This design was run with modified .lib files in place of the original ASAP7 PDK's. Gate delays, capacitances and power were changed (see the excerpt below), so these are not the results of the original ASAP7. The PDK's .lef, .gds and wire RC files are unchanged.

--- src/rtl/src_ctrl_pkg.sv ---
// Shared opcodes, ALU selects, FSM states and the control-word bundle for the
// Mini SRC hardwired control unit.
package src_ctrl_pkg;

    localparam logic [4:0] OP_LD   = 5'd0;
    localparam logic [4:0] OP_LDI  = 5'd1;
    localparam logic [4:0] OP_ST   = 5'd2;
    localparam logic [4:0] OP_ADD  = 5'd3;
    localparam logic [4:0] OP_SUB  = 5'd4;
    localparam logic [4:0] OP_AND  = 5'd5;
    localparam logic [4:0] OP_OR   = 5'd6;
    localparam logic [4:0] OP_SHR  = 5'd7;
    localparam logic [4:0] OP_SHRA = 5'd8;
    localparam logic [4:0] OP_SHL  = 5'd9;
    localparam logic [4:0] OP_ROR  = 5'd10;
    localparam logic [4:0] OP_ROL  = 5'd11;
    localparam logic [4:0] OP_ADDI = 5'd12;
    localparam logic [4:0] OP_ANDI = 5'd13;
    localparam logic [4:0] OP_ORI  = 5'd14;
    localparam logic [4:0] OP_MUL  = 5'd15;
    localparam logic [4:0] OP_DIV  = 5'd16;
    localparam logic [4:0] OP_NEG  = 5'd17;
    localparam logic [4:0] OP_NOT  = 5'd18;
    localparam logic [4:0] OP_BR   = 5'd19;
    localparam logic [4:0] OP_JR   = 5'd20;
    localparam logic [4:0] OP_JAL  = 5'd21;
    localparam logic [4:0] OP_IN   = 5'd22;
    localparam logic [4:0] OP_OUT  = 5'd23;
    localparam logic [4:0] OP_MFHI = 5'd24;
    localparam logic [4:0] OP_MFLO = 5'd25;
    localparam logic [4:0] OP_NOP  = 5'd26;
    localparam logic [4:0] OP_HALT = 5'd27;

    localparam logic [4:0] ALU_ADD = OP_ADD;
    localparam logic [4:0] ALU_AND = OP_AND;
    localparam logic [4:0] ALU_OR  = OP_OR;

    typedef enum logic [3:0] {
        S_RESET, S_T0, S_T1, S_T2, S_T3, S_T4, S_T5, S_T6, S_T7, S_WAIT, S_HALT
    } state_t;

    typedef enum logic [3:0] {
        C_NOP, C_RTYPE, C_ITYPE, C_UNARY, C_LDI, C_LD, C_ST, C_MULDIV,
        C_BR, C_JR, C_JAL, C_IN, C_OUT, C_MFHI, C_MFLO, C_HALT
    } op_class_t;

    typedef struct packed {
        logic       gra, grb, grc, rin, rout, ba_out;
        logic       pc_out, mdr_out, zhi_out, zlo_out, hi_out, lo_out, c_out, inport_out;
        logic       pc_en, pc_inc, ir_en, mar_en, mdr_en, y_en, zhi_en, zlo_en;
        logic       hi_en, lo_en, outport_en, con_in;
        logic       read, write;
        logic [4:0] alu_control;
        logic       running;
    } ctrl_out_t;

    function automatic op_class_t op_class(input logic [4:0] op);
        case (op)
            OP_ADD, OP_SUB, OP_AND, OP_OR, OP_SHR, OP_SHRA, OP_SHL, OP_ROR, OP_ROL:
                return C_RTYPE;
            OP_ADDI, OP_ANDI, OP_ORI: return C_ITYPE;
            OP_NEG, OP_NOT:           return C_UNARY;
            OP_LDI:                   return C_LDI;
            OP_LD:                    return C_LD;
            OP_ST:                    return C_ST;
            OP_MUL, OP_DIV:           return C_MULDIV;
            OP_BR:                    return C_BR;
            OP_JR:                    return C_JR;
            OP_JAL:                   return C_JAL;
            OP_IN:                    return C_IN;
            OP_OUT:                   return C_OUT;
            OP_MFHI:                  return C_MFHI;
            OP_MFLO:                  return C_MFLO;
            OP_HALT:                  return C_HALT;
            default:                  return C_NOP;
        endcase
    endfunction

    // Final execute step of each class; the FSM leaves for the boundary after it.
    function automatic state_t last_step(input op_class_t cls);
        case (cls)
            C_RTYPE, C_ITYPE, C_LDI: return S_T5;
            C_UNARY, C_JAL:          return S_T4;
            C_LD, C_ST:              return S_T7;
            C_MULDIV, C_BR:          return S_T6;
            default:                 return S_T3;
        endcase
    endfunction

    function automatic logic [4:0] imm_alu(input logic [4:0] op);
        case (op)
            OP_ANDI: return ALU_AND;
            OP_ORI:  return ALU_OR;
            default: return ALU_ADD;
        endcase
    endfunction

endpackage

--- src/rtl/ctrl_decode.sv ---
// Combinational control-word decode: (state, opcode, con_ff) -> every datapath
// strobe. Only one bus source is ever asserted per step.
module ctrl_decode
    import src_ctrl_pkg::*;
(
    input  state_t     state,
    input  logic [4:0] opcode,
    input  logic       con_ff,
    output ctrl_out_t  ctl
);

    op_class_t w_cls;

    assign w_cls = op_class(opcode);

    always_comb begin
        ctl         = '0;
        ctl.running = (state != S_HALT);
        case (state)
            S_T0: begin
                ctl.pc_out = 1'b1; ctl.mar_en = 1'b1; ctl.pc_inc = 1'b1;
                ctl.zlo_en = 1'b1; ctl.alu_control = ALU_ADD;
            end
            S_T1: begin
                ctl.zlo_out = 1'b1; ctl.pc_en = 1'b1; ctl.read = 1'b1; ctl.mdr_en = 1'b1;
            end
            S_T2: begin
                ctl.mdr_out = 1'b1; ctl.ir_en = 1'b1;
            end
            S_T3: begin
                case (w_cls)
                    C_RTYPE, C_ITYPE: begin ctl.grb = 1'b1; ctl.rout = 1'b1; ctl.y_en = 1'b1; end
                    C_UNARY: begin
                        ctl.grb = 1'b1; ctl.rout = 1'b1; ctl.zlo_en = 1'b1; ctl.alu_control = opcode;
                    end
                    C_LDI, C_LD, C_ST: begin
                        ctl.grb = 1'b1; ctl.rout = 1'b1; ctl.ba_out = 1'b1; ctl.y_en = 1'b1;
                    end
                    C_MULDIV: begin ctl.gra = 1'b1; ctl.rout = 1'b1; ctl.y_en = 1'b1; end
                    C_BR:     begin ctl.gra = 1'b1; ctl.rout = 1'b1; ctl.con_in = 1'b1; end
                    C_JR:     begin ctl.gra = 1'b1; ctl.rout = 1'b1; ctl.pc_en = 1'b1; end
                    C_JAL:    begin ctl.pc_out = 1'b1; ctl.grb = 1'b1; ctl.rin = 1'b1; end
                    C_IN:     begin ctl.inport_out = 1'b1; ctl.gra = 1'b1; ctl.rin = 1'b1; end
                    C_OUT:    begin ctl.gra = 1'b1; ctl.rout = 1'b1; ctl.outport_en = 1'b1; end
                    C_MFHI:   begin ctl.hi_out = 1'b1; ctl.gra = 1'b1; ctl.rin = 1'b1; end
                    C_MFLO:   begin ctl.lo_out = 1'b1; ctl.gra = 1'b1; ctl.rin = 1'b1; end
                    default: ;
                endcase
            end
            S_T4: begin
                case (w_cls)
                    C_RTYPE: begin
                        ctl.grc = 1'b1; ctl.rout = 1'b1; ctl.zlo_en = 1'b1; ctl.alu_control = opcode;
                    end
                    C_ITYPE: begin
                        ctl.c_out = 1'b1; ctl.zlo_en = 1'b1; ctl.alu_control = imm_alu(opcode);
                    end
                    C_UNARY: begin ctl.zlo_out = 1'b1; ctl.gra = 1'b1; ctl.rin = 1'b1; end
                    C_LDI, C_LD, C_ST: begin
                        ctl.c_out = 1'b1; ctl.zlo_en = 1'b1; ctl.alu_control = ALU_ADD;
                    end
                    C_MULDIV: begin
                        ctl.grb = 1'b1; ctl.rout = 1'b1; ctl.zlo_en = 1'b1; ctl.zhi_en = 1'b1;
                        ctl.alu_control = opcode;
                    end
                    C_BR:  begin ctl.pc_out = 1'b1; ctl.y_en = 1'b1; end
                    C_JAL: begin ctl.gra = 1'b1; ctl.rout = 1'b1; ctl.pc_en = 1'b1; end
                    default: ;
                endcase
            end
            S_T5: begin
                case (w_cls)
                    C_RTYPE, C_ITYPE, C_LDI: begin ctl.zlo_out = 1'b1; ctl.gra = 1'b1; ctl.rin = 1'b1; end
                    C_LD, C_ST: begin ctl.zlo_out = 1'b1; ctl.mar_en = 1'b1; end
                    C_MULDIV:   begin ctl.zlo_out = 1'b1; ctl.lo_en = 1'b1; end
                    C_BR: begin
                        ctl.c_out = 1'b1; ctl.zlo_en = 1'b1; ctl.alu_control = ALU_ADD;
                    end
                    default: ;
                endcase
            end
            S_T6: begin
                case (w_cls)
                    C_LD:     begin ctl.read = 1'b1; ctl.mdr_en = 1'b1; end
                    C_ST:     begin ctl.gra = 1'b1; ctl.rout = 1'b1; ctl.mdr_en = 1'b1; end
                    C_MULDIV: begin ctl.zhi_out = 1'b1; ctl.hi_en = 1'b1; end
                    C_BR:     begin ctl.zlo_out = 1'b1; ctl.pc_en = con_ff; end
                    default: ;
                endcase
            end
            S_T7: begin
                case (w_cls)
                    C_LD: begin ctl.mdr_out = 1'b1; ctl.gra = 1'b1; ctl.rin = 1'b1; end
                    C_ST: ctl.write = 1'b1;
                    default: ;
                endcase
            end
            default: ;
        endcase
    end

endmodule

--- src/rtl/control_sequencer.sv ---
// Mini SRC hardwired control unit: state register and next-state logic.
// Build option SINGLE_STEP_EN adds a step input that gates every fetch.
//
// state   | meaning
// S_RESET | reset / post-reset hold, running=1, no strobes
// S_T0-T2 | instruction fetch
// S_T3-T7 | decode-dependent execute steps
// S_WAIT  | single-step gate before T0 (SINGLE_STEP_EN only)
// S_HALT  | stopped, running=0, left only through clr
module control_sequencer
    import src_ctrl_pkg::*;
#(
    parameter int RESET_PC_HOLD = 1
) (
    input  logic        clk,
    input  logic        clr,
`ifdef SINGLE_STEP_EN
    input  logic        step,
`endif
    input  logic [31:0] ir,
    input  logic        con_ff,
    input  logic        stop,
    output logic        gra,
    output logic        grb,
    output logic        grc,
    output logic        rin,
    output logic        rout,
    output logic        ba_out,
    output logic        pc_out,
    output logic        mdr_out,
    output logic        zhi_out,
    output logic        zlo_out,
    output logic        hi_out,
    output logic        lo_out,
    output logic        c_out,
    output logic        inport_out,
    output logic        pc_en,
    output logic        pc_inc,
    output logic        ir_en,
    output logic        mar_en,
    output logic        mdr_en,
    output logic        y_en,
    output logic        zhi_en,
    output logic        zlo_en,
    output logic        hi_en,
    output logic        lo_en,
    output logic        outport_en,
    output logic        con_in,
    output logic        read,
    output logic        write,
    output logic [4:0]  alu_control,
    output logic        running
);

    localparam int HOLD_W = $clog2(RESET_PC_HOLD + 1);

    state_t            r_state;
    state_t            w_next;
    state_t            w_boundary;
    logic [HOLD_W-1:0] r_hold;
    logic [4:0]        w_opcode;
    logic              w_step_rise;
    logic              w_ir_unused;
    ctrl_out_t         w_ctl;

    assign w_opcode    = ir[31:27];
    assign w_ir_unused = ^ir[26:0];

`ifdef SINGLE_STEP_EN
    logic r_step_d;

    always_ff @(posedge clk or negedge clr) begin
        if (!clr) r_step_d <= 1'b0;
        else      r_step_d <= step;
    end

    assign w_step_rise = step & ~r_step_d;
    assign w_boundary  = stop ? S_HALT : S_WAIT;
`else
    assign w_step_rise = 1'b0;
    assign w_boundary  = stop ? S_HALT : S_T0;
`endif

    always_ff @(posedge clk or negedge clr) begin
        if (!clr) begin
            r_state <= S_RESET;
            r_hold  <= HOLD_W'(RESET_PC_HOLD);
        end else begin
            r_state <= w_next;
            if (r_state == S_RESET && r_hold != '0)
                r_hold <= r_hold - HOLD_W'(1);
        end
    end

    always_comb begin
        w_next = r_state;
        case (r_state)
            S_RESET: if (r_hold == '0) w_next = w_boundary;
            S_WAIT: begin
                if (stop)             w_next = S_HALT;
                else if (w_step_rise) w_next = S_T0;
            end
            S_T0: w_next = S_T1;
            S_T1: w_next = S_T2;
            S_T2: w_next = S_T3;
            S_T3, S_T4, S_T5, S_T6, S_T7: begin
                if (r_state == S_T3 && w_opcode == OP_HALT)
                    w_next = S_HALT;
                else if (r_state == last_step(op_class(w_opcode)))
                    w_next = w_boundary;
                else
                    w_next = state_t'(r_state + 4'd1);
            end
            S_HALT:  w_next = S_HALT;
            default: w_next = S_HALT;
        endcase
    end

    ctrl_decode u_decode (
        .state  (r_state),
        .opcode (w_opcode),
        .con_ff (con_ff),
        .ctl    (w_ctl)
    );

    assign gra         = w_ctl.gra;
    assign grb         = w_ctl.grb;
    assign grc         = w_ctl.grc;
    assign rin         = w_ctl.rin;
    assign rout        = w_ctl.rout;
    assign ba_out      = w_ctl.ba_out;
    assign pc_out      = w_ctl.pc_out;
    assign mdr_out     = w_ctl.mdr_out;
    assign zhi_out     = w_ctl.zhi_out;
    assign zlo_out     = w_ctl.zlo_out;
    assign hi_out      = w_ctl.hi_out;
    assign lo_out      = w_ctl.lo_out;
    assign c_out       = w_ctl.c_out;
    assign inport_out  = w_ctl.inport_out;
    assign pc_en       = w_ctl.pc_en;
    assign pc_inc      = w_ctl.pc_inc;
    assign ir_en       = w_ctl.ir_en;
    assign mar_en      = w_ctl.mar_en;
    assign mdr_en      = w_ctl.mdr_en;
    assign y_en        = w_ctl.y_en;
    assign zhi_en      = w_ctl.zhi_en;
    assign zlo_en      = w_ctl.zlo_en;
    assign hi_en       = w_ctl.hi_en;
    assign lo_en       = w_ctl.lo_en;
    assign outport_en  = w_ctl.outport_en;
    assign con_in      = w_ctl.con_in;
    assign read        = w_ctl.read;
    assign write       = w_ctl.write;
    assign alu_control = w_ctl.alu_control;
    assign running     = w_ctl.running;

endmodule

--- config.mk ---
export PLATFORM = asap7
export DESIGN_NAME = control_sequencer
export DESIGN_NICKNAME = d
export VERILOG_FILES = /design/src/rtl/src_ctrl_pkg.sv /design/src/rtl/ctrl_decode.sv /design/src/rtl/control_sequencer.sv
export SDC_FILE = /design/constraint.sdc
export NUM_CORES = 1
export LEC_CHECK = 0
export BUFFER_PORTS_ARGS = -buffer_cell BUFx2_ASAP7_75t_R
export CORE_ASPECT_RATIO = 1.1
export CORE_MARGIN = 2
export CORE_UTILIZATION = 52
export CORNER = WC
export DETAILED_ROUTE_END_ITERATION = 10
export PLACE_DENSITY = 0.87
export REMOVE_ABC_BUFFERS = 1
export SLEW_MARGIN = 20
export SYNTH_ARGS = -nofsm -noshare
export SYNTH_HDL_FRONTEND = slang
export SYNTH_SLANG_ARGS = --single-unit
export WC_NLDM_LIB_FILES = /design/modified/asap7sc7p5t_AO_RVT_SS_nldm_211120.lib /design/modified/asap7sc7p5t_INVBUF_RVT_SS_nldm_220122.lib /design/modified/asap7sc7p5t_OA_RVT_SS_nldm_211120.lib /design/modified/asap7sc7p5t_SIMPLE_RVT_SS_nldm_211120.lib /design/modified/asap7sc7p5t_SEQ_RVT_SS_nldm_220123.lib
--- constraint.sdc ---
# times in ps, capacitances in fF
create_clock -name clk -period 1093 [get_ports clk]
set_input_delay 54.65 -clock clk [delete_from_list [all_inputs] [get_ports clk]]
set_output_delay 54.65 -clock clk [all_outputs]
set_load 2 [all_outputs]
--- asap7_excerpts/config.mk ---
# Excerpt of asap7/config.mk
# The design's config.mk overrides what is set with ?=.
export DONT_USE_CELLS          = *x1p*_ASAP7* *xp*_ASAP7*
export DONT_USE_CELLS          += SDF* ICG*
export MIN_ROUTING_LAYER       ?= M2
export MIN_CLK_ROUTING_LAYER   ?= M4
export MAX_ROUTING_LAYER       ?= M7
--- asap7_excerpts/tech.lef ---
# Excerpt of asap7/lef/asap7_tech_1x_201209.lef
LAYER M2
  TYPE ROUTING ;
  DIRECTION HORIZONTAL ;
  WIDTH 0.018 ;
  PITCH 0.045 0.036 ;
END M2
LAYER M3
  TYPE ROUTING ;
  DIRECTION VERTICAL ;
  PITCH 0.036 ;
  WIDTH 0.018 ;
END M3
LAYER M4
  TYPE ROUTING ;
  DIRECTION HORIZONTAL ;
  PITCH 0.048 ;
  WIDTH 0.024 ;
END M4
LAYER M5
  TYPE ROUTING ;
  DIRECTION VERTICAL ;
  PITCH 0.048 ;
  WIDTH 0.024 ;
END M5
LAYER M6
  TYPE ROUTING ;
  DIRECTION HORIZONTAL ;
  PITCH 0.064 ;
  WIDTH 0.032 ;
END M6
LAYER M7
  TYPE ROUTING ;
  DIRECTION VERTICAL ;
  PITCH 0.064 ;
  WIDTH 0.032 ;
  TYPE ROUTING ;
  DIRECTION VERTICAL ;
END M7
# Excerpt of asap7/lef/asap7sc7p5t_28_R_1x_220121a.lef
SITE asap7sc7p5t
  CLASS CORE ;
  SIZE 0.054 BY 0.270 ;
END asap7sc7p5t
--- asap7_excerpts/setRC.tcl ---
# Excerpt of asap7/setRC.tcl
# kohm/um and fF/um, for estimates until the routed wires are extracted.
set_layer_rc -layer M2 -resistance 4.62311E-02 -capacitance 1.84542E-01
set_layer_rc -layer M3 -resistance 3.63251E-02 -capacitance 1.53955E-01
set_layer_rc -layer M4 -resistance 2.03083E-02 -capacitance 1.89434E-01
set_layer_rc -layer M5 -resistance 1.93005E-02 -capacitance 1.71593E-01
set_layer_rc -layer M6 -resistance 1.18619E-02 -capacitance 1.76146E-01
set_layer_rc -layer M7 -resistance 1.25311E-02 -capacitance 1.47030E-01
set_wire_rc -signal -resistance 3.23151E-02 -capacitance 1.73323E-01
set_wire_rc -clock -resistance 5.13971E-02 -capacitance 1.44549E-01
--- asap7_excerpts/modified/cells.lib ---
/* Modified .lib (not the original ASAP7 values) */
/* An excerpt, not the whole library; the values are the modified ones that the flow read. Cells:
   for some kinds of gate, the type with the most instances after synthesis (run 1). Some cells of
   the worst setup path after layout (run 1) are included. Some of that path's arcs have their delay
   table, with only the index points near the path's slews and loads. Where several tables fit an
   arc's edges, the slowest sets its delay; tables that set no delay on this path are left out.
   Further tables are examples, with their first few index points only. All files have the units and
   conditions of the first. Other cells, attributes and tables are omitted. */
/* /design/modified/asap7sc7p5t_AO_RVT_SS_nldm_211120.lib (modified) */
library (asap7sc7p5t_AO_RVT_SS_nldm_211120) {
  delay_model : table_lookup;
  capacitive_load_unit (1,ff);
  leakage_power_unit : "1pW";
  time_unit : "1ps";
  voltage_unit : "1V";
  nom_voltage : 0.63;
  lu_table_template (delay_template_7x7_x1) {
    variable_1 : input_net_transition;
    variable_2 : total_output_net_capacitance;
  }
  power_lut_template (power_template_7x7_x1) {
    variable_1 : input_transition_time;
    variable_2 : total_output_net_capacitance;
  }
  cell (AO21x1_ASAP7_75t_R) {
    area : 0.08748;
    leakage_power () {
      value : 1021.16;
    }
    pin (Y) {
      direction : output;
      function : "(A1 * A2) + (B)";
      max_capacitance : 46.08;
      timing () {
        related_pin : "B";
        timing_sense : positive_unate;
        timing_type : combinational;
        when : "(!A1 * A2)";
        cell_fall (delay_template_7x7_x1) {
          index_1 ("5, 10, 20, 40");
          index_2 ("0.72, 1.44, 2.88");
          values ( \
            "42.8726, 49.2219, 60.0914", \
            "44.6024, 50.934, 61.8032", \
            "47.814, 54.1613, 65.0306", \
            "54.2621, 60.6128, 71.5167" \
          );
        }
      }
      internal_power () {
        related_pin : "B";
        when : "(!A1 * !A2)";
        rise_power (power_template_7x7_x1) {
          index_1 ("5, 10, 20");
          index_2 ("0.72, 1.44");
          values ( \
            "0.0825674, 0.085276", \
            "0.0801757, 0.0829891", \
            "0.0757783, 0.0782676" \
          );
        }
      }
    }
    pin (A1) {
      direction : input;
      capacitance : 0.596827;
    }
    pin (A2) {
      direction : input;
      capacitance : 0.612772;
    }
    pin (B) {
      direction : input;
      capacitance : 0.613804;
    }
  }
}
/* /design/modified/asap7sc7p5t_INVBUF_RVT_SS_nldm_220122.lib (modified) */
library (asap7sc7p5t_INVBUF_RVT_SS_nldm_211120) {
  lu_table_template (delay_template_7x7_x1) {
    variable_1 : input_net_transition;
    variable_2 : total_output_net_capacitance;
  }
  cell (BUFx2_ASAP7_75t_R) {
    area : 0.0729;
    leakage_power () {
      value : 1018.39;
    }
    pin (Y) {
      direction : output;
      function : "A";
      max_capacitance : 92.16;
      timing () {
        related_pin : "A";
        timing_sense : positive_unate;
        timing_type : combinational;
        cell_fall (delay_template_7x7_x1) {
          index_1 ("20, 40");
          index_2 ("1.44, 2.88, 5.76");
          values ( \
            "25.7076, 29.3335, 35.4956", \
            "31.1916, 34.8235, 40.9612" \
          );
        }
      }
    }
    pin (A) {
      direction : input;
      capacitance : 0.72936;
    }
  }
  cell (INVx1_ASAP7_75t_R) {
    area : 0.04374;
    leakage_power () {
      value : 473.796;
    }
    pin (Y) {
      direction : output;
      function : "!A";
      max_capacitance : 46.08;
      timing () {
        related_pin : "A";
        timing_sense : negative_unate;
        timing_type : combinational;
        cell_fall (delay_template_7x7_x1) {
          index_1 ("80, 160, 320");
          index_2 ("1.44, 2.88, 5.76");
          values ( \
            "32.2549, 44.0278, 61.344", \
            "43.8698, 60.0924, 84.6722", \
            "59.4999, 82.2933, 116.631" \
          );
        }
      }
    }
    pin (A) {
      direction : input;
      capacitance : 0.850786;
    }
  }
}
/* /design/modified/asap7sc7p5t_OA_RVT_SS_nldm_211120.lib (modified) */
library (asap7sc7p5t_OA_RVT_SS_nldm_211120) {
  lu_table_template (delay_template_7x7_x1) {
    variable_1 : input_net_transition;
    variable_2 : total_output_net_capacitance;
  }
  cell (OA21x2_ASAP7_75t_R) {
    area : 0.10206;
    leakage_power () {
      value : 1971.59;
    }
    pin (Y) {
      direction : output;
      function : "(A1 * B) + (A2 * B)";
      max_capacitance : 92.16;
      timing () {
        related_pin : "A1";
        timing_sense : positive_unate;
        timing_type : combinational;
        cell_rise (delay_template_7x7_x1) {
          index_1 ("5, 10");
          index_2 ("1.44, 2.88");
          values ( \
            "35.3308, 42.1194", \
            "37.1222, 43.9202" \
          );
        }
      }
    }
    pin (A1) {
      direction : input;
      capacitance : 0.574566;
    }
    pin (A2) {
      direction : input;
      capacitance : 0.608075;
    }
    pin (B) {
      direction : input;
      capacitance : 0.595401;
    }
  }
}
/* /design/modified/asap7sc7p5t_SIMPLE_RVT_SS_nldm_211120.lib (modified) */
library (asap7sc7p5t_SIMPLE_RVT_SS_nldm_211120) {
  lu_table_template (delay_template_7x7_x1) {
    variable_1 : input_net_transition;
    variable_2 : total_output_net_capacitance;
  }
  power_lut_template (power_template_7x7_x1) {
    variable_1 : input_transition_time;
    variable_2 : total_output_net_capacitance;
  }
  cell (AND2x2_ASAP7_75t_R) {
    area : 0.08748;
    leakage_power () {
      value : 971.138;
    }
    pin (Y) {
      direction : output;
      function : "(A * B)";
      max_capacitance : 92.16;
      internal_power () {
        related_pin : "B";
        rise_power (power_template_7x7_x1) {
          index_1 ("5, 10, 20");
          index_2 ("1.44, 2.88, 5.76");
          values ( \
            "0.222157, 0.231837, 0.240434", \
            "0.21944, 0.228478, 0.23731", \
            "0.213758, 0.22213, 0.230469" \
          );
        }
      }
    }
    pin (A) {
      direction : input;
      capacitance : 0.57727;
    }
    pin (B) {
      direction : input;
      capacitance : 0.632601;
    }
  }
  cell (AND4x2_ASAP7_75t_R) {
    area : 0.11664;
    pin (Y) {
      direction : output;
      function : "(A * B * C * D)";
      max_capacitance : 92.16;
      timing () {
        related_pin : "D";
        timing_sense : positive_unate;
        timing_type : combinational;
        cell_fall (delay_template_7x7_x1) {
          index_1 ("40, 80, 160");
          index_2 ("5.76, 11.52");
          values ( \
            "55.2023, 70.5327", \
            "67.7591, 83.1636", \
            "84.2109, 99.8536" \
          );
        }
      }
    }
    pin (A) {
      direction : input;
      capacitance : 0.711974;
    }
    pin (B) {
      direction : input;
      capacitance : 0.658087;
    }
    pin (C) {
      direction : input;
      capacitance : 0.653406;
    }
    pin (D) {
      direction : input;
      capacitance : 0.676204;
    }
  }
  cell (NAND2x1_ASAP7_75t_R) {
    area : 0.08748;
    leakage_power () {
      value : 499.751;
    }
    pin (Y) {
      direction : output;
      function : "(!A) + (!B)";
      max_capacitance : 46.08;
      timing () {
        related_pin : "A";
        timing_sense : negative_unate;
        timing_type : combinational;
        cell_rise (delay_template_7x7_x1) {
          index_1 ("5, 10");
          index_2 ("0.72, 1.44, 2.88");
          values ( \
            "16.3039, 21.4736, 31.5953", \
            "18.0948, 23.3089, 33.4725" \
          );
        }
      }
    }
    pin (A) {
      direction : input;
      capacitance : 0.924899;
    }
    pin (B) {
      direction : input;
      capacitance : 0.924444;
    }
  }
  cell (NOR2x1_ASAP7_75t_R) {
    area : 0.08748;
    leakage_power () {
      value : 1176.7;
    }
    pin (Y) {
      direction : output;
      function : "(!A * !B)";
      max_capacitance : 46.08;
      timing () {
        related_pin : "A";
        timing_sense : negative_unate;
        timing_type : combinational;
        cell_rise (delay_template_7x7_x1) {
          index_1 ("5, 10, 20");
          index_2 ("0.72, 1.44, 2.88");
          values ( \
            "14.9208, 19.8964, 29.739", \
            "16.6672, 21.6797, 31.5628", \
            "19.6904, 24.7403, 34.6835" \
          );
        }
      }
    }
    pin (A) {
      direction : input;
      capacitance : 0.940205;
    }
    pin (B) {
      direction : input;
      capacitance : 0.955654;
    }
  }
  cell (OR3x1_ASAP7_75t_R) {
    area : 0.08748;
    leakage_power () {
      value : 769.114;
    }
    pin (Y) {
      direction : output;
      function : "(A) + (B) + (C)";
      max_capacitance : 46.08;
      timing () {
        related_pin : "A";
        timing_sense : positive_unate;
        timing_type : combinational;
        cell_fall (delay_template_7x7_x1) {
          index_1 ("20, 40, 80");
          index_2 ("0.72, 1.44");
          values ( \
            "47.9816, 54.1144", \
            "54.1351, 60.2298", \
            "64.5879, 71.1964" \
          );
        }
      }
    }
    pin (A) {
      direction : input;
      capacitance : 0.691966;
    }
    pin (B) {
      direction : input;
      capacitance : 0.643738;
    }
    pin (C) {
      direction : input;
      capacitance : 0.644394;
    }
  }
  cell (TIEHIx1_ASAP7_75t_R) {
    area : 0.04374;
    leakage_power () {
      value : 0.733538;
    }
    pin (H) {
      direction : output;
      function : "1";
    }
  }
  cell (XNOR2x2_ASAP7_75t_R) {
    area : 0.16038;
    leakage_power () {
      value : 2361.57;
    }
    pin (Y) {
      direction : output;
      function : "(A * B) + (!A * !B)";
      max_capacitance : 92.16;
      timing () {
        related_pin : "A";
        timing_sense : positive_unate;
        timing_type : combinational;
        when : "B";
        cell_rise (delay_template_7x7_x1) {
          index_1 ("5, 10");
          index_2 ("1.44, 2.88, 5.76");
          values ( \
            "41.8937, 49.6252, 62.9838", \
            "43.6323, 51.3665, 64.7265" \
          );
        }
      }
    }
    pin (A) {
      direction : input;
      capacitance : 1.16383;
    }
    pin (B) {
      direction : input;
      capacitance : 1.10784;
    }
  }
}
/* /design/modified/asap7sc7p5t_SEQ_RVT_SS_nldm_220123.lib (modified) */
library (asap7sc7p5t_SEQ_RVT_SS_nldm_220123) {
  lu_table_template (delay_template_7x7) {
    variable_1 : input_net_transition;
    variable_2 : total_output_net_capacitance;
  }
  power_lut_template (passive_power_template_7x1) {
    variable_1 : input_transition_time;
  }
  cell (DFFASRHQNx1_ASAP7_75t_R) {
    area : 0.37908;
    leakage_power () {
      value : 2963.25;
    }
    pin (QN) {
      direction : output;
      function : "IQN";
      max_capacitance : 46.08;
      timing () {
        related_pin : "CLK";
        timing_sense : non_unate;
        timing_type : rising_edge;
        cell_rise (delay_template_7x7) {
          index_1 ("10, 20");
          index_2 ("5.76, 11.52");
          values ( \
            "141.793, 187.185", \
            "146.155, 191.542" \
          );
        }
      }
    }
    pin (CLK) {
      direction : input;
      capacitance : 0.629274;
      internal_power () {
        when : "(!D * !RESETN * !SETN * !QN)";
        rise_power (passive_power_template_7x1) {
          index_1 ("5, 10");
          values ( \
            "0.386328, 0.383467" \
          );
        }
      }
    }
    pin (D) {
      direction : input;
      capacitance : 0.765326;
    }
    pin (RESETN) {
      direction : input;
      capacitance : 1.02084;
    }
    pin (SETN) {
      direction : input;
      capacitance : 1.48829;
    }
    ff (IQN,IQNN) {
      clear : "!SETN";
      clocked_on : "CLK";
      next_state : "!D";
      preset : "!RESETN";
    }
  }
}
(results with the modified .lib)
Use of the excerpt's cells after synthesis (run 1)
Cells by type: AO21x1 (number 29, area of all instances 2.537 sq um); AND2x2 (number 20, area of all instances 1.750 sq um); INVx1 (number 15, area of all instances 0.656 sq um); OR3x1 (number 10, area of all instances 0.875 sq um); NAND2x1 (number 9, area of all instances 0.787 sq um); OA21x2 (number 8, area of all instances 0.816 sq um); BUFx2 (number 8, area of all instances 0.583 sq um); NOR2x1 (number 6, area of all instances 0.525 sq um); DFFASRHQNx1 (number 5, area of all instances 1.895 sq um); XNOR2x2 (number 2, area of all instances 0.321 sq um); AND4x2 (number 1, area of all instances 0.117 sq um); TIEHIx1 (number 1, area of all instances 0.044 sq um); types not in the excerpt (29) (number 70, area of all instances 7.873 sq um); total (number 184, area of all instances 18.779 sq um).

Worst setup path after layout (run 1), arc by arc
Extracted parasitics: loads include the wires, and delays are computed at the effective capacitance, not at the whole load.

Kind: reg2out. Launch clock arrival: 42.3 ps.

Arcs: DFFASRHQNx1 (arc CLK -> QN, edge in and out rise -> rise, input wire delay 0.0 ps, input slew 16.5 ps, fanout 13, output load 10.77 fF, arc delay 183.1 ps, arrival at the output 225.4 ps); INVx1 (arc A -> Y, edge in and out rise -> fall, input wire delay 2.1 ps, input slew 206.3 ps, fanout 7, output load 5.22 fF, arc delay 88.5 ps, arrival at the output 315.9 ps); AND4x2 (arc D -> Y, edge in and out fall -> fall, input wire delay 0.4 ps, input slew 103.8 ps, fanout 10, output load 7.69 fF, arc delay 77.3 ps, arrival at the output 393.6 ps); AND4x1 (arc C -> Y, edge in and out fall -> fall, input wire delay 0.7 ps, input slew 51.4 ps, fanout 2, output load 1.68 fF, arc delay 45.0 ps, arrival at the output 439.3 ps); AO21x1 (arc B -> Y, edge in and out fall -> fall, input wire delay 0.1 ps, input slew 25.9 ps, fanout 1, output load 0.66 fF, arc delay 49.1 ps, arrival at the output 488.6 ps); AO21x1 (arc B -> Y, edge in and out fall -> fall, input wire delay 0.0 ps, input slew 19.8 ps, fanout 2, output load 1.63 fF, arc delay 55.5 ps, arrival at the output 544.1 ps); AO21x1 (arc B -> Y, edge in and out fall -> fall, input wire delay 0.1 ps, input slew 34.2 ps, fanout 1, output load 0.84 fF, arc delay 53.4 ps, arrival at the output 597.6 ps); OR3x1 (arc A -> Y, edge in and out fall -> fall, input wire delay 0.1 ps, input slew 24.4 ps, fanout 1, output load 0.76 fF, arc delay 49.6 ps, arrival at the output 647.3 ps); BUFx2 (arc A -> Y, edge in and out fall -> fall, input wire delay 0.0 ps, input slew 21.0 ps, fanout 1, output load 2.36 fF, arc delay 28.1 ps, arrival at the output 675.5 ps).

Data arrival time: 675.9 ps. Data required time: 1038.4 ps. Slack: 362.5 ps.

(results with the modified .lib)
==> flow_summary_export.csv, run 1 <==
group,metric,value,unit
finish,fillers,203,
timing,slew_headroom,0.355,
die,dieArea,100,um2
finish,final_area,22.9,um2
setup_path,critPathArrivalTime,676,ps
synth,synth_adder_area_share,0,
pwr,powerDensity,747,mW/mm2
global_route,use_m4,0.0110,
flow_run,drv_cap,0,
setup_path,critPathLaunchType,"flop",
global_route,grt.total_usage,0.0556,
setup_path,path_class,"reg -> out",
global_route,grt_pass1_wl,781,um
global_route,grt_util_m3,0.103,
pwr,total_power,0.0171,mW
synth,synthCells,184,
finish,final_nets,263,
synth,synthArstFlopShare,1.00,
synth,synth_ff_type,"DFFASRHQNx1",
timing,hold-worst-slack,10.4,ps
route,drt-total-wl,499,um
timing,rsz0062_at_grt,"false",
timing,setup_viol,0,
synth,synth_comb_area_leader,"simple AND/OR/NAND/NOR gates",
timing,hold_violations,0,
route,drc,0,
setup_path,cp-end-kind,"output pin",
clocking,clk_path_buf_depth,2,
pwr,p_leak,212,nW
placement,dpl.cell_count,263,
route,first_pass_iters,2,
timing,min_period_over_period,0.668,
clocking,cts_setup_buffers,0,
timing,clock.fmax,1370,MHz
global_route,grt_use_m2,0.137,
pwr,peakVddDrop,827,uV
die,initial_core_util,0.558,
synth,ys_ff_latch,5,
route,wire_per_inst,1.85,um
synth,syn-cell-area,18.8,um2
placement,dpl_cell_area,22.3,um2
synth,ys_seq_area_frac,0.101,
clocking,htreeDepth,1,
finish,drive_gt1_frac,0.451,
route,via_per_inst,7.26,
synth,synth_warnings,1,
timing,fin_ws,362,ps
synth,synth_area_leaders,"AO21x1, DFFASRHQNx1, AND2x2, AND3x1, AND4x1",
clocking,clockRootBuffer,"BUFx2",
finish,antenna_cells,0,
setup_path,required,1038,ps
placement,port_buffers,42,
die,rows,22,
clocking,insertion_delay,43,ps
global_route,grt.busiest_layer,"M2",
synth,synth-simple-area-share,0.450,
synth,yosysTopAreaCellShare,0.135,
die,core,33.7,um2
global_route,grt_pass1_vias,1574,
synth,synth-xor-area-share,0.0349,
timing,setup-tns-final,0,ps
placement,hpwl,388,um
clocking,tritoncts,"done",
clocking,cts_inserted_buffers,3,
status,status,"complete, no violations",
route,drtIter0Drc,80,
clocking,clk_pin_slew,18,ps
clocking,clkSinkCount,5,
die,die_x,9.73,um
die,dieHeight,10.3,um
route,postRouteAntennaNets,0,
synth,avgSynthCellArea,0.102,um2
finish,instances_no_fill,270,
synth,synth_compound_area_frac,0.318,
timing,min_period,731,ps
finish,synthToLayoutAreaGrowth,21.7,%
timing,skew,3.27,ps
synth,yosysUniqueCellTypes,41,
global_route,grt_overflow,0,
timing,drv_slew,0,
synth,yosys.area.top_type,"AO21x1",
finish,post-route-util,0.679,
route,vias,1961,
placement,pre_cts_ws,406,ps
setup_path,worstPathMaxFanout,13,
die,io_pins,70,
worst_hold_path,hold_class,"in -> async",
timing,worst_pin_slew,206,ps
placement,gp_congestion,0.505,
global_route,grt_max_degree,25,
## repair_timing
item	CTS	global route
resized for setup	0	0
hold endpoints to repair	5	0
hold buffers	1	0
## layout make-up
class / count / area (um2) / area share
inverters: 16 / 0.714 / 0.0313
repair buffers: 46 / 3.38 / 0.148
tie cells: 5 / 0.219 / 0.00957
flip-flops and latches: 5 / 1.90 / 0.0829
well taps: 44 / 1.28 / 0.0561
multi-input cells: 150 / 15.1 / 0.659
clock buffers: 4 / 0.292 / 0.0128
## cell usage after synthesis (2+ instances only)
library cell  count
XNOR2x2           2
AND5x1            3
AND2x2           20
AO32x1            5
OA211x2           6
AND4x1           10
NAND2x1           9
BUFx2             8
OR3x1            10
OA21x2            8
DFFASRHQNx1       5
OR2x2             6
AO21x1           29
AND3x1           17
NOR2x1            6
INVx1            15
## sequential cells by signal, indices dropped and copies added (netlist names)
| name | cells |
|---|---|
| r_hold | 1 |
| r_state | 4 |
## layout by cell type (no fill, tap or decap), types with 2 or more instances in the layout
master        n
AND4x1       10
DFFASRHQNx1   5
BUFx3         2
BUFx2        48
OR3x1        10
AO21x1       29
OR2x2         6
NOR2x1        6
AO32x1        5
INVx1        15
OA211x2       6
AND3x1       17
XNOR2x2       2
AND2x2       20
TIEHIx1       5
AND5x1        3
OA21x2        8
NAND2x1       9
## power by group
part	internal [mW]	switching (mW)	total, mW
registers	0.00517	0	0.00518
clock network	0.00290	0.00224	0.00514
logic	0.00264	0.00391	0.00675
total	0.0107	0.00615	0.0171
## layer usage
metal | wire, um | share of wire | up-vias
M1 | - | - | 745
M2 | 186 | 0.37 | 1005
M3 | 235 | 0.47 | 184
M4 | 57 | 0.11 | 27
M5 | 20 | 0.040 | 0
M6 | 0 | 0 | 0
M7 | 0 | 0 | -
## kinds of logic (layout without fill, tap and decap cells)
logic type	after synthesis	count (layout)
xor+xnor	4	4
buf+inv	28	66
simple gates	89	89
other cells	1	5
compound gates	57	57
flops	5	5
## critical path: stages (launching register included)
cell         delay [ps]
DFFASRHQNx1         183
INVx1                88
AND4x2               77
AND4x1               45
AO21x1               49
AO21x1               55
AO21x1               53
OR3x1                50
BUFx2                28
## worst paths after layout
path / endpoint / depth (start not counted) / slack, ps / from
worst max-delay path: gra / 8 / 362 / r_state[2]
worst min-delay path: r_hold / 2 / 10 / clr
worst max register to register: r_state[3] / 7 / 396 / r_state[2]
worst min register to register: r_hold / 1 / 137 / r_hold
max in group asynchronous: r_hold / 2 / 1042 / clr
min in group clk: r_state[3] / 3 / 65 / stop
Power figures use the tool's default switching activity.
==> run 2, diff against run 1 <==
--- a/config.mk
+++ b/config.mk
@@ -8,10 +8,10 @@
 export BUFFER_PORTS_ARGS = -buffer_cell BUFx2_ASAP7_75t_R
 export CORE_ASPECT_RATIO = 1.1
 export CORE_MARGIN = 2
-export CORE_UTILIZATION = 52
+export CORE_UTILIZATION = 49
 export CORNER = WC
 export DETAILED_ROUTE_END_ITERATION = 10
-export PLACE_DENSITY = 0.87
+export PLACE_DENSITY = 0.83
 export REMOVE_ABC_BUFFERS = 1
 export SLEW_MARGIN = 20
 export SYNTH_ARGS = -nofsm -noshare
==> constraint.sdc (replaced) <==
# times in ps, capacitances in fF
create_clock -name clk -period 723 [get_ports clk]
set_input_delay 36.15 -clock clk [delete_from_list [all_inputs] [get_ports clk]]
set_output_delay 36.15 -clock clk [all_outputs]
set_load 2 [all_outputs]
(results with the modified .lib)
==> flow_summary_export.csv, run 2 (synthesis gave the netlist of run 1 again) <==
group,metric,value,unit
die,dieArea,104,um2
global_route,grt_overflow,0,
global_route,grt_pass1_wl,802,um
route,drc,0,
timing,setup-tns-final,0,ps
status,status,"complete, no violations",
finish,synthToLayoutAreaGrowth,23.1,%
finish,mostFrequentLayoutCell,"BUFx2",
setup_path,critPathArrivalTime,588,ps
clocking,clk_pin_slew,18,ps
timing,rsz0062_at_grt,"false",
setup_path,required,687,ps
placement,hpwl,401,um
global_route,grt_pass1_vias,1702,
route,drtIter0Drc,89,
die,die_x,9.90,um
route,wire_per_inst,1.82,um
route,via_per_inst,6.83,
finish,post-route-util,0.638,
route,drt-total-wl,501,um
pwr,powerDensity,1110,mW/mm2
clocking,insertion_delay,43,ps
placement,port_buffers,42,
setup_path,path_class,"reg -> out",
setup_path,worstPathMaxFanout,9,
pwr,peakVddDrop,964,uV
setup_path,reg2reg_slack,168,ps
route,first_pass_iters,4,
setup_path,cp-end-kind,"output pin",
pwr,p_leak,213,nW
timing,min_period_over_period,0.864,
timing,min_period,625,ps
die,dieHeight,10.5,um
clocking,clk_path_buf_depth,2,
die,initial_core_util,0.519,
die,io_pins,70,
finish,final_cell_mix,"BUFx2, AO21x1, AND2x2",
clocking,tritoncts,"done",
setup_path,crit-reg2reg-capture,"r_state[3]",
timing,slew_headroom,0.609,
die,rows,23,
timing,worst_pin_slew,125,ps
global_route,grt_max_degree,25,
clocking,clockRootBuffer,"BUFx2",
finish,regMostFlops,"r_state",
clocking,htreeDepth,1,
finish,final_nets,266,
timing,setup_viol,0,
global_route,grt.total_usage,0.0565,
clocking,cts_setup_buffers,0,
finish,reg_top3,"r_state (4), r_hold (1)",
timing,skew,2.95,ps
worst_hold_path,hold_class,"in -> async",
finish,drive_gt1_frac,0.459,
placement,gp_congestion,0.516,
timing,clock.fmax,1600,MHz
timing,hold_violations,0,
flow_run,drv_cap,0,
route,vias,1878,
setup_path,worstRegToRegCells,8,
finish,antenna_cells,0,
die,core,36.2,um2
setup_path,r2r-start,"r_state[0]",
clocking,cts_inserted_buffers,3,
clocking,clkSinkCount,5,
route,postRouteAntennaNets,0,
finish,largest_reg_flops,4,
setup_path,critPathLaunchType,"flop",
timing,drv_slew,0,
==> run 2: worst max-delay path, stage by stage (launching register included) <==
cell and delay [ps]:
DFFASRHQNx1 115, BUFx2 49, AND2x2 48, AND3x1 53
OA21x2 46, AO21x1 44, AO21x1 56, AO21x1 54
OR3x1 50, BUFx2 29
==> run 2: worst max-delay path by stage <==
stage | startpoint | endpoint | slack, ps
2_1_floorplan | r_state[2] | r_state[3] | 90
3_3_place_gp | r_state[0] | gra | 158
3_5_place_dp | r_state[0] | gra | 153
4_1_cts | r_state[0] | gra | 101
5_1_grt | r_state[0] | gra | 84
6_report | r_state[0] | gra | 98
==> run 2: per-layer routing <==
| metal | GRT usage | vias to the layer above | share of wire | wire, um |
|---|---|---|---|---|
| M7 | 0 | - | 0 | 0 |
| M6 | 0 | 0 | 0 | 0 |
| M5 | 0.0208 | 0 | 0.052 | 26 |
| M4 | 0.0105 | 27 | 0.12 | 61 |
| M3 | 0.110 | 143 | 0.47 | 237 |
| M2 | 0.132 | 956 | 0.35 | 175 |
| M1 | - | 752 | - | - |
==> run 2: layout make-up <==
class	instances	area, um2
Timing Repair Buffer	49	3.57
Tie cell	5	0.219
Inverter	16	0.714
Multi-Input combinational cell	150	15.1
Clock buffer	4	0.292
Fill cell	234	13.1
Tap cell	46	1.34
Sequential cell	5	1.90
==> run 2: per-stage QoR <==
stage | instances | hold WS [ps] | total power, mW | setup slack, ps | area (um2)
after global routing | 275 | 13.9 | 0.0264 | 84.2 | 23.1
after global placement | 269 | 23.7 | 0.0178 | 158 | 22.7
after detailed placement | 269 | 24.4 | 0.0178 | 153 | 22.7
final | 275 | 10.9 | 0.0258 | 98.5 | 23.1
after CTS | 275 | 12.4 | 0.0257 | 101 | 23.1
after floorplan | 176 | -14.0 | 0.0148 | 89.9 | 17.9
==> run 2: power by group <==
group,switching [mW],internal (mW)
logic,0.00586,0.00404
clock network,0.00344,0.00439
registers,0,0.00782
total,0.00930,0.0163
==> run 2: timing repair <==
action	4_1_cts	5_1_grt
hold buffers	2	0
resized for setup	0	0
hold endpoints to repair	5	0
==> run 3, diff against run 2 <==
--- a/config.mk
+++ b/config.mk
@@ -5,13 +5,13 @@
 export SDC_FILE = /design/constraint.sdc
 export NUM_CORES = 1
 export LEC_CHECK = 0
-export BUFFER_PORTS_ARGS = -buffer_cell BUFx2_ASAP7_75t_R
+export BUFFER_PORTS_ARGS = -buffer_cell BUFx4_ASAP7_75t_R
 export CORE_ASPECT_RATIO = 1.1
 export CORE_MARGIN = 2
-export CORE_UTILIZATION = 49
+export CORE_UTILIZATION = 44
 export CORNER = WC
 export DETAILED_ROUTE_END_ITERATION = 10
-export PLACE_DENSITY = 0.83
+export PLACE_DENSITY = 0.79
 export REMOVE_ABC_BUFFERS = 1
 export SLEW_MARGIN = 20
 export SYNTH_ARGS = -nofsm -noshare
==> constraint.sdc (replaced) <==
# times in ps, capacitances in fF
create_clock -name clk -period 510 [get_ports clk]
set_input_delay 25.5 -clock clk [delete_from_list [all_inputs] [get_ports clk]]
set_output_delay 25.5 -clock clk [all_outputs]
set_load 2 [all_outputs]
(results with the modified .lib)
==> flow_summary_export.csv, run 3 (synthesis gave the netlist of run 1 again) <==
group,metric,value,unit
status,status,"finished, violations left",
status,violations,"negative setup slack",
global_route,grt_overflow,0,
placement,hpwl,431,um
setup_path,path_class,"reg -> out",
timing,min_period,544,ps
finish,reg_top3,"r_state (4), r_hold (1)",
global_route,grt.busiest_layer,"M2",
clocking,clk_path_buf_depth,2,
finish,final_area,27.2,um2
die,initial_core_util,0.471,
timing,drv_slew,0,
pwr,p_sw,0.0133,mW
die,io_pins,70,
placement,dpl_cell_area,25.2,um2
finish,synthToLayoutAreaGrowth,44.8,%
finish,final_cell_mix,"BUFx4, BUFx2, AO21x1",
clocking,clockRootBuffer,"BUFx2",
timing,hold_violations,0,
setup_path,slowest_stage,"DFFASRHQNx1",
clocking,clk_pin_slew,17,ps
timing,fin_ws,-34.0,ps
timing,setup-tns-final,-80.1,ps
die,core,39.9,um2
die,dieHeight,10.9,um
pwr,combPwrFrac,0.418,
finish,drive_gt1_frac,0.529,
global_route,grt_pass1_vias,1789,
clocking,htreeDepth,1,
global_route,grt.total_usage,0.0582,
timing,skew,2.51,ps
clocking,insertion_delay,43,ps
finish,post-route-util,0.682,
setup_path,crit_chain,"INVx1, BUFx3, AND4x2, AND4x1, AO21x1, AO21x1, AO21x1, OR3x1, BUFx5",
placement,gp_congestion,0.511,
finish,largest_reg_flops,4,
pwr,total_power,0.0377,mW
global_route,use_m4,0.0146,
finish,antenna_cells,0,
setup_path,required,485,ps
timing,worst_pin_slew,98.4,ps
clocking,clkSinkCount,5,
timing,rsz0062_at_grt,"true",
setup_path,startpoint,"r_state[2]",
route,drc,0,
placement,port_buffers,42,
pwr,p_int,0.0241,mW
route,drt-total-wl,554,um
timing,slew_headroom,0.692,
placement,pre_cts_ws,-4.88,ps
timing,min_period_over_period,1.07,
global_route,grt_max_degree,17,
route,drtIter0Drc,54,
route,wire_per_inst,1.80,um
global_route,grt_use_m2,0.135,
pwr,p_sw_frac,0.353,
timing,setup_viol,5,
pwr,p_leak,299,nW
global_route,grt_util_m3,0.116,
pwr,clockPowerShare,0.288,
route,vias,2045,
finish,final_nets,296,
worst_hold_path,hold_class,"in -> async",
pwr,peakVddDrop,436,uV
route,postRouteAntennaNets,0,
die,dieArea,111,um2
clocking,tritoncts,"done",
pwr,power_frac_seq,0.295,
die,die_x,10.2,um
global_route,grt_pass1_wl,863,um
setup_path,crit_family,"simple AND/OR/NAND/NOR gates",
setup_path,cp-end-kind,"output pin",
route,via_per_inst,6.66,
clocking,cts_inserted_buffers,3,
die,rows,24,
setup_path,r2r-start,"r_state[2]",
timing,clock.fmax,1840,MHz
route,first_pass_iters,3,
pwr,powerDensity,1390,mW/mm2
setup_path,worstPathMaxFanout,3,
flow_run,drv_cap,0,
setup_path,path_buf_inv,3,
setup_path,critPathMostFrequentCell,"AO21x1",
setup_path,critPathArrivalTime,519,ps
setup_path,critPathMaxStageDelay,114,ps
setup_path,critPathLaunchType,"flop",
finish,mostFrequentLayoutCell,"BUFx4",
finish,regMostFlops,"r_state",
## run 3: worst paths after layout
check	to	slack, ps	cells after the start
setup / recovery	gra	-34	9
hold / removal	r_hold	8	3
setup reg to reg	r_state[3]	9	8
hold reg to reg	r_hold	135	2
max in group asynchronous	r_hold	460	3
min in group clk	r_state[3]	38	3
## run 3: area by class of cell
cell class / count / area, um2
Clock buffer: 4 / 0.292
Fill cell: 224 / 12.7
Inverter: 16 / 0.714
Multi-Input combinational cell: 150 / 15.3
Sequential cell: 5 / 1.90
Tap cell: 48 / 1.40
Tie cell: 5 / 0.219
Timing Repair Buffer: 79 / 7.41
## run 3: repair_timing
action	CTS	global route
gates resized for setup	9	14
setup buffers	3	12
hold buffers	2	0
hold endpoints to repair	5	0
endpoints found under the setup margin	7	9
pin swaps	2	17
## run 3: tightest hold or removal path, stage by stage
cell	delay (ps)
BUFx2	15
BUFx4	24
BUFx2	30
## run 3: power by group through the flow
stage                     logic (mW)  clock network (mW)  registers (mW)
after floorplan              0.00968                   0          0.0113
after global placement        0.0152                   0          0.0113
after detailed placement      0.0153                   0          0.0113
after CTS                     0.0156              0.0109          0.0111
after global routing          0.0163              0.0115          0.0111
final                         0.0157              0.0108          0.0111
## run 3: metrics by stage
stage | hold WS (ps) | std cells
global route | 6.38 | 307
finish | 7.91 | 307
CTS | 5.84 | 296
global placement | 11.0 | 287
floorplan | -24.6 | 176
detailed placement | 11.0 | 287
## run 3: per-layer routing
layer  wire length, um  vias to the layer above
M1                   -                      812
M2                 200                     1046
M3                 270                      161
M4                  69                       26
M5                  14                        0
M6                   0                        0
M7                   0                        -
